## config.mk

```make
export PLATFORM = ihp-sg13g2
export DESIGN_NAME = mem_access_unit
export DESIGN_NICKNAME = d
export VERILOG_FILES = /design/src/rtl/mem_access_unit.sv
export SDC_FILE = /design/constraint.sdc
export NUM_CORES = 1
export LEC_CHECK = 0
export BUFFER_PORTS_ARGS = -buffer_cell sg13g2_buf_2
export CORE_MARGIN = 25
export CORE_UTILIZATION = 50
export DETAILED_ROUTE_END_ITERATION = 16
export PLACE_DENSITY = 0.78
export SYNTH_ARGS = -nofsm -noshare
export SYNTH_HDL_FRONTEND = slang
export SYNTH_SLANG_ARGS = --single-unit
```

## constraint.sdc

```tcl
create_clock -name clk -period 3.05 [get_ports clk]
set_clock_uncertainty 0.15 [all_clocks]
set_input_delay 0.61 -clock clk [delete_from_list [all_inputs] [get_ports clk]]
set_output_delay 0.61 -clock clk [all_outputs]
set_load 0.05 [all_outputs]
```

## src/rtl/mem_access_unit.sv

```systemverilog
// mem_access_unit: byte-addressed load/store front end for a word-only synchronous RAM.
// Sub-word stores use read-modify-write; misaligned or out-of-range requests error out without touching the RAM.
module mem_access_unit #(
    parameter int ADDR_W = 10
) (
    input  logic              clk,
    input  logic              rst,
    input  logic              req_valid,
    output logic              req_ready,
    input  logic              req_we,
    input  logic [1:0]        req_size,
    input  logic              req_signed,
    input  logic [31:0]       req_addr,
    input  logic [31:0]       req_wdata,
    output logic              resp_valid,
    output logic              resp_err,
    output logic [31:0]       resp_rdata,
    output logic              ram_we,
    output logic [ADDR_W-1:0] ram_addr,
    output logic [31:0]       ram_din,
    input  logic [31:0]       ram_dout
);
    typedef enum logic [2:0] {IDLE, ERR, READ, LOAD, WRITE, RMW_RD, RMW_WR} state_t;

    state_t            state, state_next;
    logic              we_q, signed_q;
    logic [1:0]        size_q;
    logic [ADDR_W+1:0] addr_q;
    logic [31:0]       wdata_q;
    logic              accept, bad;
    logic [4:0]        shift;
    logic [31:0]       dout_sh, merged, load_data;
    logic [7:0]        lane_b;
    logic [15:0]       lane_h;

    assign accept = req_valid && req_ready;
    assign bad = req_size == 2'b11 || (req_size == 2'b01 && req_addr[0]) ||
                 (req_size == 2'b10 && req_addr[1:0] != 2'b00) || req_addr[31:ADDR_W+2] != '0;

    // Big-endian: byte offset 0 lives in the top lane, so shift by (3 - offset) bytes
    assign shift     = {~addr_q[1:0], 3'b000};
    assign dout_sh   = ram_dout >> shift;
    assign lane_b    = dout_sh[7:0];
    assign lane_h    = addr_q[1] ? ram_dout[15:0] : ram_dout[31:16];
    assign load_data = size_q == 2'b00 ? {{24{signed_q & lane_b[7]}}, lane_b} :
                       size_q == 2'b01 ? {{16{signed_q & lane_h[15]}}, lane_h} : ram_dout;
    assign merged    = size_q == 2'b00 ? (ram_dout & ~(32'hff << shift)) | ({24'b0, wdata_q[7:0]} << shift) :
                       addr_q[1] ? {ram_dout[31:16], wdata_q[15:0]} : {wdata_q[15:0], ram_dout[15:0]};

    always_ff @(posedge clk) begin
        if (rst) begin
            state      <= IDLE;
            we_q       <= 1'b0;
            signed_q   <= 1'b0;
            size_q     <= 2'b00;
            addr_q     <= '0;
            wdata_q    <= '0;
            resp_rdata <= '0;
        end else begin
            state <= state_next;
            if (accept) begin
                we_q     <= req_we;
                signed_q <= req_signed;
                size_q   <= req_size;
                addr_q   <= req_addr[ADDR_W+1:0];
                wdata_q  <= req_wdata;
            end
            if (state == LOAD) resp_rdata <= load_data;
        end
    end

    always_comb begin
        state_next = state;
        case (state)
            IDLE:    if (accept) state_next = bad ? ERR : !req_we ? READ : req_size == 2'b10 ? WRITE : RMW_RD;
            READ:    state_next = LOAD;
            RMW_RD:  state_next = RMW_WR;
            default: state_next = IDLE;
        endcase
    end

    // Reset gates the write strobe and the response so an abandoned RMW leaves no trace
    assign req_ready  = state == IDLE;
    assign resp_valid = !rst && (state == ERR || state == LOAD || state == WRITE || state == RMW_WR);
    assign resp_err   = !rst && state == ERR;
    assign ram_we     = !rst && (state == WRITE || state == RMW_WR);
    assign ram_addr   = addr_q[ADDR_W+1:2];
    assign ram_din    = state == WRITE ? wdata_q : state == RMW_WR ? merged : '0;

    logic unused;
    assign unused = we_q;
endmodule
```

==> flow_summary.rst, run 1 <==
.. list-table::
   :header-rows: 1

   * - Metric
     - Value
   * - Result of the run
     - finished, violations left
   * - Failing checks
     - fanout limit
   * - Peak supply drop
     - 13.1 mV
   * - Minimum period implied by the final worst setup slack
     - 2.43 ns
   * - Pins over their slew limit
     - 0
   * - Largest buffer count on any clock path
     - 2
   * - Final period util
     - 79.5%
   * - Power Dens Cells
     - 213 nW/µm²
   * - Final total power
     - 2.53 mW
   * - Global-route wire length before repair
     - 39800 µm
   * - Via density
     - 5.74
   * - Number of max-cap violations
     - 0
   * - DIE AREA
     - 35200 µm²
   * - Clk Tree Root Cell
     - buf_4
   * - Buffer count from post-CTS setup fixing
     - 0
   * - Source-to-sink clock delay at the later pin of the worst-skew pair
     - 0.34 ns
   * - Share of cells above drive strength 1
     - 22.3%
   * - Min-Delay Path Depth
     - 2
   * - Number of rows created at floorplan
     - 35
   * - Kind of capture point of the worst setup path
     - primary output
   * - Highest-delay cell along the critical path
     - dfrbpq_1
   * - Nature of the critical path startpoint
     - register
   * - PortBufs
     - 180
   * - Data arrival time of the critical path
     - 1.67 ns
   * - Critical Path RT
     - 2.29 ns
   * - DR DRC count
     - 0
   * - Worst stage delay on the critical path
     - 0.26 ns
   * - Placed wire-length estimate
     - 22700 µm
   * - Average footprint of a synthesized cell
     - 14.5 µm²
   * - Slew at the pin closest to its max-slew limit
     - 0.275 ns
   * - Maximum number of pins on one net before global-route repair
     - 17
   * - Number of CTS-inserted buffers
     - 17
   * - Yosys synthesis warning count
     - 1
   * - Setup_tns
     - 0 ns
   * - Number of instances in the synthesized netlist
     - 653
   * - Overall die width
     - 188 µm
   * - Most instantiated flip-flop cell in the synthesis netlist
     - dfrbpq_1
   * - Overall via count from detail_route
     - 5435
   * - Number of antenna violations at the first check in global routing
     - 0
   * - Cell class contributing the biggest share of worst-path delay
     - buffers and inverters
   * - Post-CTS resize count
     - 0
   * - Critical Path Most Common Cell
     - buf_1
   * - Worst min path class
     - reg -> reg
   * - Netlist area before placement
     - 9450 µm²
   * - Area growth from synthesis to layout
     - 25.5%
   * - Max FO, Critical Path
     - 8
   * - Static power due to leakage
     - 444 nW
   * - Most common cell after layout, fill and taps aside
     - buf_2
   * - Number of hold-repair buffers added at the cts stage
     - 0
   * - GRT overflow
     - 0
   * - Seq cells post-synth
     - 82
   * - CORE AREA
     - 18100 µm²
   * - Buffers & Inverters on Critical Path
     - 3
   * - Well Taps
     - 0
   * - Remaining max-slew budget at the tightest pin
     - 89.0%
   * - Total of endpoints with negative setup slack in the final report
     - 0
   * - Reg2Reg Depth
     - 7
   * - GR Util All Layers
     - 9.96%
   * - Routed Wire Length
     - 27000 µm
   * - Starting Density
     - 52.2%
   * - Synth unique cells
     - 35
   * - Metal4 Use GR
     - 0.285%
   * - Clock Sinks
     - 82
   * - Unrepaired setup endpoints after global routing
     - false
   * - Achievable frequency
     - 412 MHz
   * - Level count of the clock H-tree
     - 4
   * - CTS tree
     - done
   * - CTS clk-pin slew, worst paths
     - 0.04 ns
   * - Commonest non-fill, non-tap cells in the layout
     - 181 x buf_2, 142 x nand2_1, 82 x dfrbpq_1, 82 x tiehi, 69 x inv_1
   * - Post-detailed-route wirelength per cell
     - 28.6 µm
   * - Number of fill cells
     - 968
   * - Total inserted antenna cells
     - 0
   * - Max-fanout violation count
     - 1
   * - Count of nets after finishing
     - 1038
   * - Util after Layout
     - 65.6%
   * - Number of detailed-routing iterations run before antenna repair
     - 5
   * - Starting DRT DRC Count
     - 389
   * - Final-report hold violation count
     - 0
   * - Proportion of netlist area held by the largest area contributor
     - 42.5%
   * - Area leader, netlist
     - dfrbpq_1
   * - GRT Max-Usage Layer
     - Metal2
   * - Number of stages on the worst setup path
     - 7
   * - GR Metal2 Demand/Resource
     - 25.0%
   * - Path type of the worst setup path
     - reg -> out
   * - Sequential-to-total area share from yosys stat
     - 42.5%
   * - Antenna Nets Post-Route
     - 0
   * - Top area cells in the synthesized netlist
     - dfrbpq_1 42%, nand2_1 11%, a21oi_1 6.2%, o21ai_1 6.1%, a221oi_1 4.6%
   * - Metal3 Usage GRT
     - 15.6%
   * - Die Span Y
     - 188 µm
   * - Cell-by-cell trace of the critical path
     - buf_1, or2_1, buf_1, nand2_1, and3_1, o21ai_1, buf_2
   * - Count of boundary I/O pins
     - 181
   * - Number of global-route vias before repair
     - 5449
   * - Routability-driven placement congestion ratio
     - 0.552
-- kinds of logic after synthesis --
group / synth area share [%]
other cells: 0.0768
flops: 42.5
compound gates: 21.2
mux: 3.21
buf+inv: 11.4
simple gates: 21.6
-- per-layer routing --
layer | vias to the layer above | wire (µm)
Metal1 | 2791 | -
Metal2 | 2461 | 14200
Metal3 | 181 | 11700
Metal4 | 2 | 1120
Metal5 | - | 12
-- cells in the mapped netlist (2+ instances only) --
master and number:
nand2_1 142, nor3_1 17, buf_2 22, dfrbpq_1 82, buf_8 7, buf_1 22, nor4_1 13, mux4_1 6
nand2b_1 6, o21ai_1 64, buf_4 14, a21o_1 24, and3_1 7, a21oi_2 5, and2_1 2, nand3_1 20
nor2_2 3, nand3b_1 5, nor2b_1 2, a21oi_1 65, nor2_1 24, inv_1 55, or2_1 2, a22oi_1 2
mux2_1 3, a221oi_1 30
-- layout make-up --
cell class                      count  area (µm²)  share of cell area (%)
Tie cell                           82         595                    5.02
Timing Repair Buffer              248        2130                    17.9
Multi-Input combinational cell    448        4350                    36.7
Clock buffer                       17         392                    3.30
Sequential cell                    82        4020                    33.9
Inverter                           56         307                    2.58
Clock inverter                     14        76.2                   0.642
-- per-stage QoR --
step / hold slack [ns] / area [µm²] / std cells / setup slack, ns
6_report: 0.149 / 11900 / 947 / 0.624
5_1_grt: 0.164 / 11900 / 947 / 0.508
4_1_cts: 0.150 / 11900 / 947 / 0.649
3_5_place_dp: 0.138 / 11400 / 916 / 1.02
3_3_place_gp: 0.134 / 11400 / 916 / 1.08
2_1_floorplan: 0.126 / 10000 / 734 / 0.796
-- power breakdown --
part / internal (mW) / switching [mW] / total (mW)
logic: 0.108 / 0.180 / 0.288
registers: 1.50 / 0.0181 / 1.51
clock network: 0.410 / 0.314 / 0.724
total: 2.01 / 0.513 / 2.53
-- final timing paths --
path	slack [ns]	from	endpoint
min	0.15	addr_q[10]$_SDFFE_PP0P_	addr_q[10]$_SDFFE_PP0P_
min reg2reg	0.15	addr_q[10]$_SDFFE_PP0P_	addr_q[10]$_SDFFE_PP0P_
max reg2reg	1.26	addr_q[0]$_SDFFE_PP0P_	resp_rdata[0]$_SDFFE_PP0P_
max	0.62	size_q[1]$_SDFFE_PP0P_	ram_din[13]
-- sequential cells by signal, indices dropped and copies added (netlist names) --
name,flops
resp_rdata,32
size_q,2
signed_q,1
state,3
addr_q,12
wdata_q,32
-- worst register-to-register path, stage delays in order (launching register included) --
cell and delay [ns]:
dfrbpq_1 0.22, buf_1 0.18, buf_1 0.20, buf_1 0.25, mux4_1 0.21, inv_1 0.04, a221oi_1 0.25, a21o_1 0.17
Power figures use the tool's default switching activity.
==> inputs of run 2 (changes only) <==
--- a/config.mk
+++ b/config.mk
@@ -7,7 +7,7 @@
 export LEC_CHECK = 0
 export BUFFER_PORTS_ARGS = -buffer_cell sg13g2_buf_2
 export CORE_MARGIN = 25
-export CORE_UTILIZATION = 50
+export CORE_UTILIZATION = 48
 export DETAILED_ROUTE_END_ITERATION = 16
 export PLACE_DENSITY = 0.78
 export SYNTH_ARGS = -nofsm -noshare
==> constraint.sdc (replaced) <==
create_clock -name clk -period 2.19 [get_ports clk]
set_clock_uncertainty 0.15 [all_clocks]
set_input_delay 0.438 -clock clk [delete_from_list [all_inputs] [get_ports clk]]
set_output_delay 0.438 -clock clk [all_outputs]
set_load 0.05 [all_outputs]
==> flow_summary.rst, run 2 (synthesis results as in run 1) <==
.. list-table::
   :header-rows: 1

   * - Metric
     - Value
   * - Fraction of power spent switching nets
     - 19.0% (-1.3 points)
   * - Antenna Nets Post-Route
     - 0 (unchanged)
   * - Post-detailed-route wirelength per cell
     - 27.4 µm (-4.1%)
   * - DIE AREA
     - 36200 µm² (+3.0%)
   * - Critical hold path startpoint
     - addr_q[6]$_SDFFE_PP0P_
   * - Minimum period implied by the final worst setup slack
     - 2.07 ns
   * - End point of the worst hold path
     - addr_q[6]$_SDFFE_PP0P_
   * - Wire length on Metal4
     - 1170 µm (+5.2%)
   * - Path type of the worst setup path
     - reg -> out
   * - Achievable frequency
     - 483 MHz
   * - Count of nets after finishing
     - 1042 (+0.39%)
   * - Number of max-cap violations
     - 0 (unchanged)
   * - Min-Delay Path Depth
     - 2 (unchanged)
   * - Overall die width
     - 190 µm (+1.5%)
   * - Worst min path class
     - reg -> reg
   * - Via density
     - 5.65 (-1.6%)
   * - Worst reg2reg endpoint
     - resp_rdata[20]$_SDFFE_PP0P_
   * - GR Util All Layers
     - 9.53% (-0.43 points)
   * - Global-route wire length before repair
     - 38600 µm (-3.0%)
   * - Power Dens Cells
     - 337 nW/µm² (+58%)
   * - Max FO, Critical Path
     - 8 (unchanged)
   * - Pins over their slew limit
     - 0 (unchanged)
   * - Area growth from synthesis to layout
     - 29.9%
   * - Placed wire-length estimate
     - 21500 µm (-5.2%)
   * - Clock Sinks
     - 82 (unchanged)
   * - Portion of total power attributed to combinational logic
     - 9.6% (-1.8 points)
   * - Peak supply drop
     - 9.04 mV (-31%)
   * - Slew at the pin closest to its max-slew limit
     - 0.303 ns (+0.0282 ns)
   * - Data arrival time of the critical path
     - 1.48 ns (-0.19 ns)
   * - Metal2 layer wirelength in the final routing
     - 13400 µm (-5.7%)
   * - Setup_tns
     - 0 ns (unchanged)
   * - Highest routed layer
     - Metal5
   * - Final period util
     - 94.5%
   * - CTS tree
     - done
   * - Routed Wire Length
     - 26000 µm (-3.7%)
   * - Level count of the clock H-tree
     - 4 (unchanged)
   * - Largest buffer count on any clock path
     - 2 (unchanged)
   * - DP Worst Slack
     - 0.334 ns (-0.687 ns)
   * - Total inserted antenna cells
     - 0 (unchanged)
   * - Commonest non-fill, non-tap cells in the layout
     - 185 x buf_2, 142 x nand2_1, 82 x tiehi
   * - Static power due to leakage
     - 482 nW (+8.5%)
   * - Nature of the critical path startpoint
     - register
   * - Share of cells above drive strength 1
     - 23.1% (+0.85 points)
   * - Die Span Y
     - 190 µm (+1.5%)
   * - Util after Layout
     - 64.6% (-0.93 points)
   * - Final-report hold violation count
     - 0 (unchanged)
   * - Clk Tree Root Cell
     - buf_8
   * - DR DRC count
     - 0 (unchanged)
   * - Number of hold-repair buffers added at the cts stage
     - 0 (unchanged)
   * - PortBufs
     - 180 (unchanged)
   * - Unrepaired setup endpoints after global routing
     - false
   * - Total of endpoints with negative setup slack in the final report
     - 0 (unchanged)
   * - Number of antenna violations at the first check in global routing
     - 0 (unchanged)
   * - Most common cell after layout, fill and taps aside
     - buf_2
   * - Routability-driven placement congestion ratio
     - 0.552 (about the same)
   * - Overall via count from detail_route
     - 5372 (-1.2%)
   * - Internal power summed over all cells
     - 3.35 mW (+67%)
   * - Number of detailed-routing iterations run before antenna repair
     - 5 (unchanged)
   * - Detail Route Metal3 WL
     - 11400 µm (-2.3%)
   * - Reg2Reg Depth
     - 6 (-1)
   * - Number of global-route vias before repair
     - 5457 (+0.15%)
   * - Failing checks
     - fanout limit
   * - CTS clk-pin slew, worst paths
     - 0.03 ns (about the same)
   * - Well Taps
     - 0 (unchanged)
   * - Result of the run
     - finished, violations left
   * - GRT overflow
     - 0 (unchanged)
   * - Critical Path RT
     - 1.60 ns (-0.69 ns)
   * - Source-to-sink clock delay at the later pin of the worst-skew pair
     - 0.30 ns (-0.04 ns)
   * - Leading registers by flop count
     - resp_rdata (32), wdata_q (32), addr_q (12)
   * - Switching power
     - 0.787 mW (+54%)
   * - Number of CTS-inserted buffers
     - 17 (unchanged)
   * - PnR worst setup slack
     - 0.120 ns (-0.504 ns)
   * - Starting DRT DRC Count
     - 413 (+6.2%)
   * - Max-fanout violation count
     - 1 (unchanged)
   * - Number of rows created at floorplan
     - 36 (+2.9%)
   * - Maximum number of pins on one net before global-route repair
     - 17 (unchanged)
   * - Remaining max-slew budget at the tightest pin
     - 87.9% (-1.1 points)
   * - Starting Density
     - 49.7% (-2.5 points)
   * - Reg-to-Reg Start
     - addr_q[0]$_SDFFE_PP0P_
   * - Kind of capture point of the worst setup path
     - primary output
   * - CORE AREA
     - 19000 µm² (+5.0%)
   * - Reg-to-reg slack, setup
     - 0.54 ns (-0.72 ns)
   * - Reg power frac
     - 51.1% (-8.8 points)
   * - Portion of total power attributed to the clock network
     - 39.3% (+11 points)
   * - Count of boundary I/O pins
     - 181 (unchanged)
==> run 2: repair_timing <==
action,in CTS,in global routing
resized for setup,0,8
setup buffers,0,2
setup endpoints to repair,0,27
==> run 2: metrics by stage <==
stage / hold WS [ns] / instances / total power, mW / cell area [µm²]
finish: 0.145 / 951 / 4.14 / 12300
global route: 0.121 / 951 / 4.28 / 12300
CTS: 0.134 / 949 / 4.15 / 12200
detailed placement: 0.140 / 918 / 2.52 / 11400
global placement: 0.137 / 918 / 2.51 / 11400
floorplan: 0.126 / 734 / 2.39 / 10000
==> run 2: layer usage <==
layer	up-vias	track usage, %
Metal1	2804	-
Metal3	173	15.2
Metal5	-	0
Metal2	2393	23.6
Metal4	2	0.344
==> run 2: cell type report <==
type	count	area, µm²
fill	1027	6720
multi-input combinational	448	4350
sequential	82	4020
timing repair buffer	252	2190
clock buffer	17	749
tie	82	595
inverter	56	307
clock inverter	14	76.2
==> run 2: worst max-delay path, stage by stage (launching register included) <==
cell and delay (ns):
dfrbpq_1 0.26, nor3_1 0.24, buf_1 0.22, o21ai_1 0.09, a21oi_1 0.12, a21o_1 0.10, buf_2 0.14
==> run 2: power by group through the flow <==
stage	Sequential, mW	Clock, mW	Combinational [mW]
2_1_floorplan	2.12	0	0.267
3_3_place_gp	2.13	0	0.380
5_1_grt	2.12	1.72	0.436
6_report	2.11	1.63	0.397
3_5_place_dp	2.13	0	0.384
4_1_cts	2.11	1.65	0.387
==> run 2: worst max-delay path by stage <==
stage,start,to,depth (start not counted)
after floorplan,rst,resp_err,3
after global placement,size_q[0]$_SDFFE_PP0P_,ram_din[13],7
after detailed placement,size_q[0]$_SDFFE_PP0P_,ram_din[13],7
after CTS,size_q[0]$_SDFFE_PP0P_,ram_din[13],7
after global routing,addr_q[0]$_SDFFE_PP0P_,ram_din[16],6
final,addr_q[0]$_SDFFE_PP0P_,ram_din[20],6
==> inputs of run 3 (changes only) <==
--- a/config.mk
+++ b/config.mk
@@ -5,8 +5,8 @@
 export SDC_FILE = /design/constraint.sdc
 export NUM_CORES = 1
 export LEC_CHECK = 0
+export ABC_AREA = 1
 export BUFFER_PORTS_ARGS = -buffer_cell sg13g2_buf_2
-export CORE_MARGIN = 25
 export CORE_UTILIZATION = 48
 export DETAILED_ROUTE_END_ITERATION = 16
 export PLACE_DENSITY = 0.78
==> flow_summary.rst, run 3 <==
.. list-table::
   :header-rows: 1

   * - Metric
     - Value
   * - Proportion of netlist area held by the largest area contributor
     - 42.1% (-0.36 points)
   * - Worst min path class
     - reg -> reg
   * - Largest buffer count on any clock path
     - 2 (unchanged)
   * - Level count of the clock H-tree
     - 4 (unchanged)
   * - Number of rows created at floorplan
     - 36 (unchanged)
   * - Metal3 Usage GRT
     - 18.0% (+2.8 points)
   * - Most instantiated flip-flop cell in the synthesis netlist
     - dfrbpq_1
   * - Area growth from synthesis to layout
     - 31.2%
   * - Remaining max-slew budget at the tightest pin
     - 88.2% (+0.28 points)
   * - Path type of the worst setup path
     - reg -> out
   * - GR Metal2 Demand/Resource
     - 27.0% (+3.5 points)
   * - Netlist area before placement
     - 9530 µm² (+0.86%)
   * - Number of max-cap violations
     - 0 (unchanged)
   * - Yosys synthesis warning count
     - 1 (unchanged)
   * - Achievable frequency
     - 483 MHz (-0.10%)
   * - CORE AREA
     - 19100 µm² (+0.69%)
   * - Commonest cells post-synth
     - 152 x o21ai_1, 150 x a21oi_1, 82 x dfrbpq_1, 73 x inv_1, 54 x nand2_1
   * - Highest-delay cell along the critical path
     - dfrbpq_2
   * - Final period util
     - 94.6% (+0.095 points)
   * - Min-Delay Path Depth
     - 2 (unchanged)
   * - Util after Layout
     - 65.4% (+0.76 points)
   * - Cell total after placement
     - 982 (+7.0%)
   * - PortBufs
     - 180 (unchanged)
   * - Area leader, netlist
     - dfrbpq_1
   * - Routability-driven placement congestion ratio
     - 0.575 (+4.1%)
   * - Most common cell after layout, fill and taps aside
     - buf_2
   * - Failing checks
     - fanout limit
   * - Reg-to-reg slack, setup
     - 0.56 ns (+0.02 ns)
   * - Final Instance Count excl. Fillers
     - 1013 (+6.5%)
   * - Number of CTS-inserted buffers
     - 17 (unchanged)
   * - Overall die width
     - 176 µm (-7.6%)
   * - Clk Tree Root Cell
     - buf_8
   * - Critical hold path startpoint
     - addr_q[9]$_SDFFE_PP0P_
   * - Max FO, Critical Path
     - 8 (unchanged)
   * - Starting Density
     - 49.8% (+0.087 points)
   * - Minimum period implied by the final worst setup slack
     - 2.07 ns (+0.00208 ns)
   * - End point of the worst hold path
     - addr_q[9]$_SDFFE_PP0P_
   * - Total of endpoints with negative setup slack in the final report
     - 0 (unchanged)
   * - Reg2Reg Depth
     - 10 (+4)
   * - Nature of the critical path startpoint
     - register
   * - GRT overflow
     - 0 (unchanged)
   * - Global-route wire length before repair
     - 38600 µm (about the same)
   * - Starting DRT DRC Count
     - 446 (+8.0%)
   * - Buffer count from post-CTS setup fixing
     - 0 (unchanged)
   * - Setup_tns
     - 0 ns (unchanged)
   * - Top area cells in the synthesized netlist
     - dfrbpq_1 42%, o21ai_1 14%, a21oi_1 14%, nand3_1 4.2%, inv_1 4.2%
   * - CTS clk-pin slew, worst paths
     - 0.03 ns (about the same)
   * - GRT Max-Usage Layer
     - Metal2
   * - Sequential-to-total area share from yosys stat
     - 42.1% (-0.36 points)
   * - Most frequently used cell type in the post-synthesis netlist
     - o21ai_1
   * - Number of antenna violations at the first check in global routing
     - 0 (unchanged)
   * - Critical Path RT
     - 1.60 ns (about the same)
   * - Data arrival time of the critical path
     - 1.48 ns (about the same)
   * - DR DRC count
     - 0 (unchanged)
   * - GR Util All Layers
     - 11.1% (+1.6 points)
   * - Number of instances in the synthesized netlist
     - 709 (+8.6%)
   * - Maximum number of pins on one net before global-route repair
     - 17 (unchanged)
   * - Kind of capture point of the worst setup path
     - primary output
   * - Leading registers by flop count
     - resp_rdata (32), wdata_q (32), addr_q (12)
   * - Worst stage delay on the critical path
     - 0.25 ns (about the same)
   * - Post-CTS resize count
     - 0 (unchanged)
   * - Die Span Y
     - 176 µm (-7.6%)
   * - Worst reg2reg endpoint
     - resp_rdata[17]$_SDFFE_PP0P_
   * - Count of nets after finishing
     - 1104 (+6.0%)
   * - Share of cells above drive strength 1
     - 24.0% (+0.85 points)
   * - Well Taps
     - 0 (unchanged)
   * - Overall via count from detail_route
     - 5747 (+7.0%)
   * - Commonest non-fill, non-tap cells in the layout
     - 186 x buf_2, 152 x o21ai_1, 150 x a21oi_1
   * - Reg-to-Reg Start
     - addr_q[1]$_SDFFE_PP0P_
   * - Metal4 Use GR
     - 0.525% (+0.18 points)
   * - Result of the run
     - finished, violations left
   * - Power Dens Cells
     - 342 nW/µm² (+1.5%)
   * - Static power due to leakage
     - 483 nW (+0.20%)
   * - Max-fanout violation count
     - 1 (unchanged)
   * - Post-detailed-route wirelength per cell
     - 25.7 µm (-6.2%)
   * - Seq cells post-synth
     - 82 (unchanged)
   * - Placed wire-length estimate
     - 21000 µm (-2.5%)
   * - Source-to-sink clock delay at the later pin of the worst-skew pair
     - 0.30 ns (about the same)
   * - Cell-by-cell trace of the critical path
     - buf_1, nor2_2, buf_1, a21oi_1, o21ai_1, a21o_1, o21ai_1, buf_2
   * - DIE AREA
     - 31000 µm² (-15%)
   * - Pins over their slew limit
     - 0 (unchanged)
   * - Peak supply drop
     - 7.98 mV (-12%)
   * - Number of hold-repair buffers added at the cts stage
     - 0 (unchanged)
   * - Average footprint of a synthesized cell
     - 13.4 µm² (-7.1%)
   * - CTS tree
     - done
   * - Count of boundary I/O pins
     - 181 (unchanged)
   * - Final-report hold violation count
     - 0 (unchanged)
   * - Synth unique cells
     - 26 (-26%)
   * - Clock Sinks
     - 82 (unchanged)
   * - Number of global-route vias before repair
     - 5548 (+1.7%)
   * - Via density
     - 5.67 (+0.43%)
   * - Number of detailed-routing iterations run before antenna repair
     - 7 (+2)
   * - Total inserted antenna cells
     - 0 (unchanged)
   * - Slew at the pin closest to its max-slew limit
     - 0.296 ns (-0.00707 ns)
   * - Unrepaired setup endpoints after global routing
     - false
   * - Final total power
     - 4.28 mW (+3.4%)
   * - Antenna Nets Post-Route
     - 0 (unchanged)
   * - Number of fill cells
     - 1038 (+1.1%)
   * - Routed Wire Length
     - 26000 µm (-0.11%)
run 3: worst max path at each step:
stage,from,to,slack (ns),cells past startpoint
5_1_grt,addr_q[1]$_SDFFE_PP0P_,ram_din[29],0.02,8
3_5_place_dp,addr_q[1]$_SDFFE_PP0P_,ram_din[29],0.36,8
2_1_floorplan,size_q[1]$_SDFFE_PP0P_,ram_din[0],0.51,7
3_3_place_gp,addr_q[1]$_SDFFE_PP0P_,ram_din[28],0.40,8
6_report,addr_q[1]$_SDFFE_PP0P_,ram_din[30],0.12,8
4_1_cts,addr_q[1]$_SDFFE_PP0P_,ram_din[29],0.04,8
run 3: cell type report:
type                       instances  area, µm²  share of cell area, %
multi-input combinational        484       4370                   34.9
sequential                        82       4020                   32.1
timing repair buffer             252       2210                   17.7
clock buffer                      17        749                   5.99
tie                               82        595                   4.76
inverter                          82        494                   3.94
clock inverter                    14       76.2                  0.609
run 3: where the power goes:
part	switching (mW)	total [mW]	internal, mW
sequential	0.0214	2.14	2.12
clock	0.521	1.63	1.11
combinational	0.346	0.510	0.164
run 3: cells by family (layout without fill, tap and decap cells):
family	after synthesis	after routing	share of synthesized area, %
flops	82	82	42.1
simple gates	163	163	14.3
compound gates	321	321	31.5
other cells	1	82	0.0761
buf+inv	142	365	12.0
run 3: metrics by stage:
stage | worst slack (ns) | hold slack [ns] | cell area [µm²]
6_report | 0.118 | 0.134 | 12500
5_1_grt | 0.0231 | 0.155 | 12500
4_1_cts | 0.0423 | 0.140 | 12500
3_5_place_dp | 0.356 | 0.131 | 11700
3_3_place_gp | 0.397 | 0.124 | 11700
2_1_floorplan | 0.509 | 0.114 | 10100
run 3: critical path: cells and delay by family, from the launching register on:
kind                   cells  cell delay, ns
AO/OA/AOI/OAI              4            0.32
buffers and inverters      3            0.47
AND/OR/NAND/NOR            1            0.15
flip-flops                 1            0.25
run 3: per-layer routing:
| layer | wire [µm] | share of wire (%) |
|---|---|---|
| Metal4 | 1480 | 5.7 |
| Metal3 | 11800 | 45 |
| Metal5 | 81 | 0.31 |
| Metal2 | 12700 | 49 |
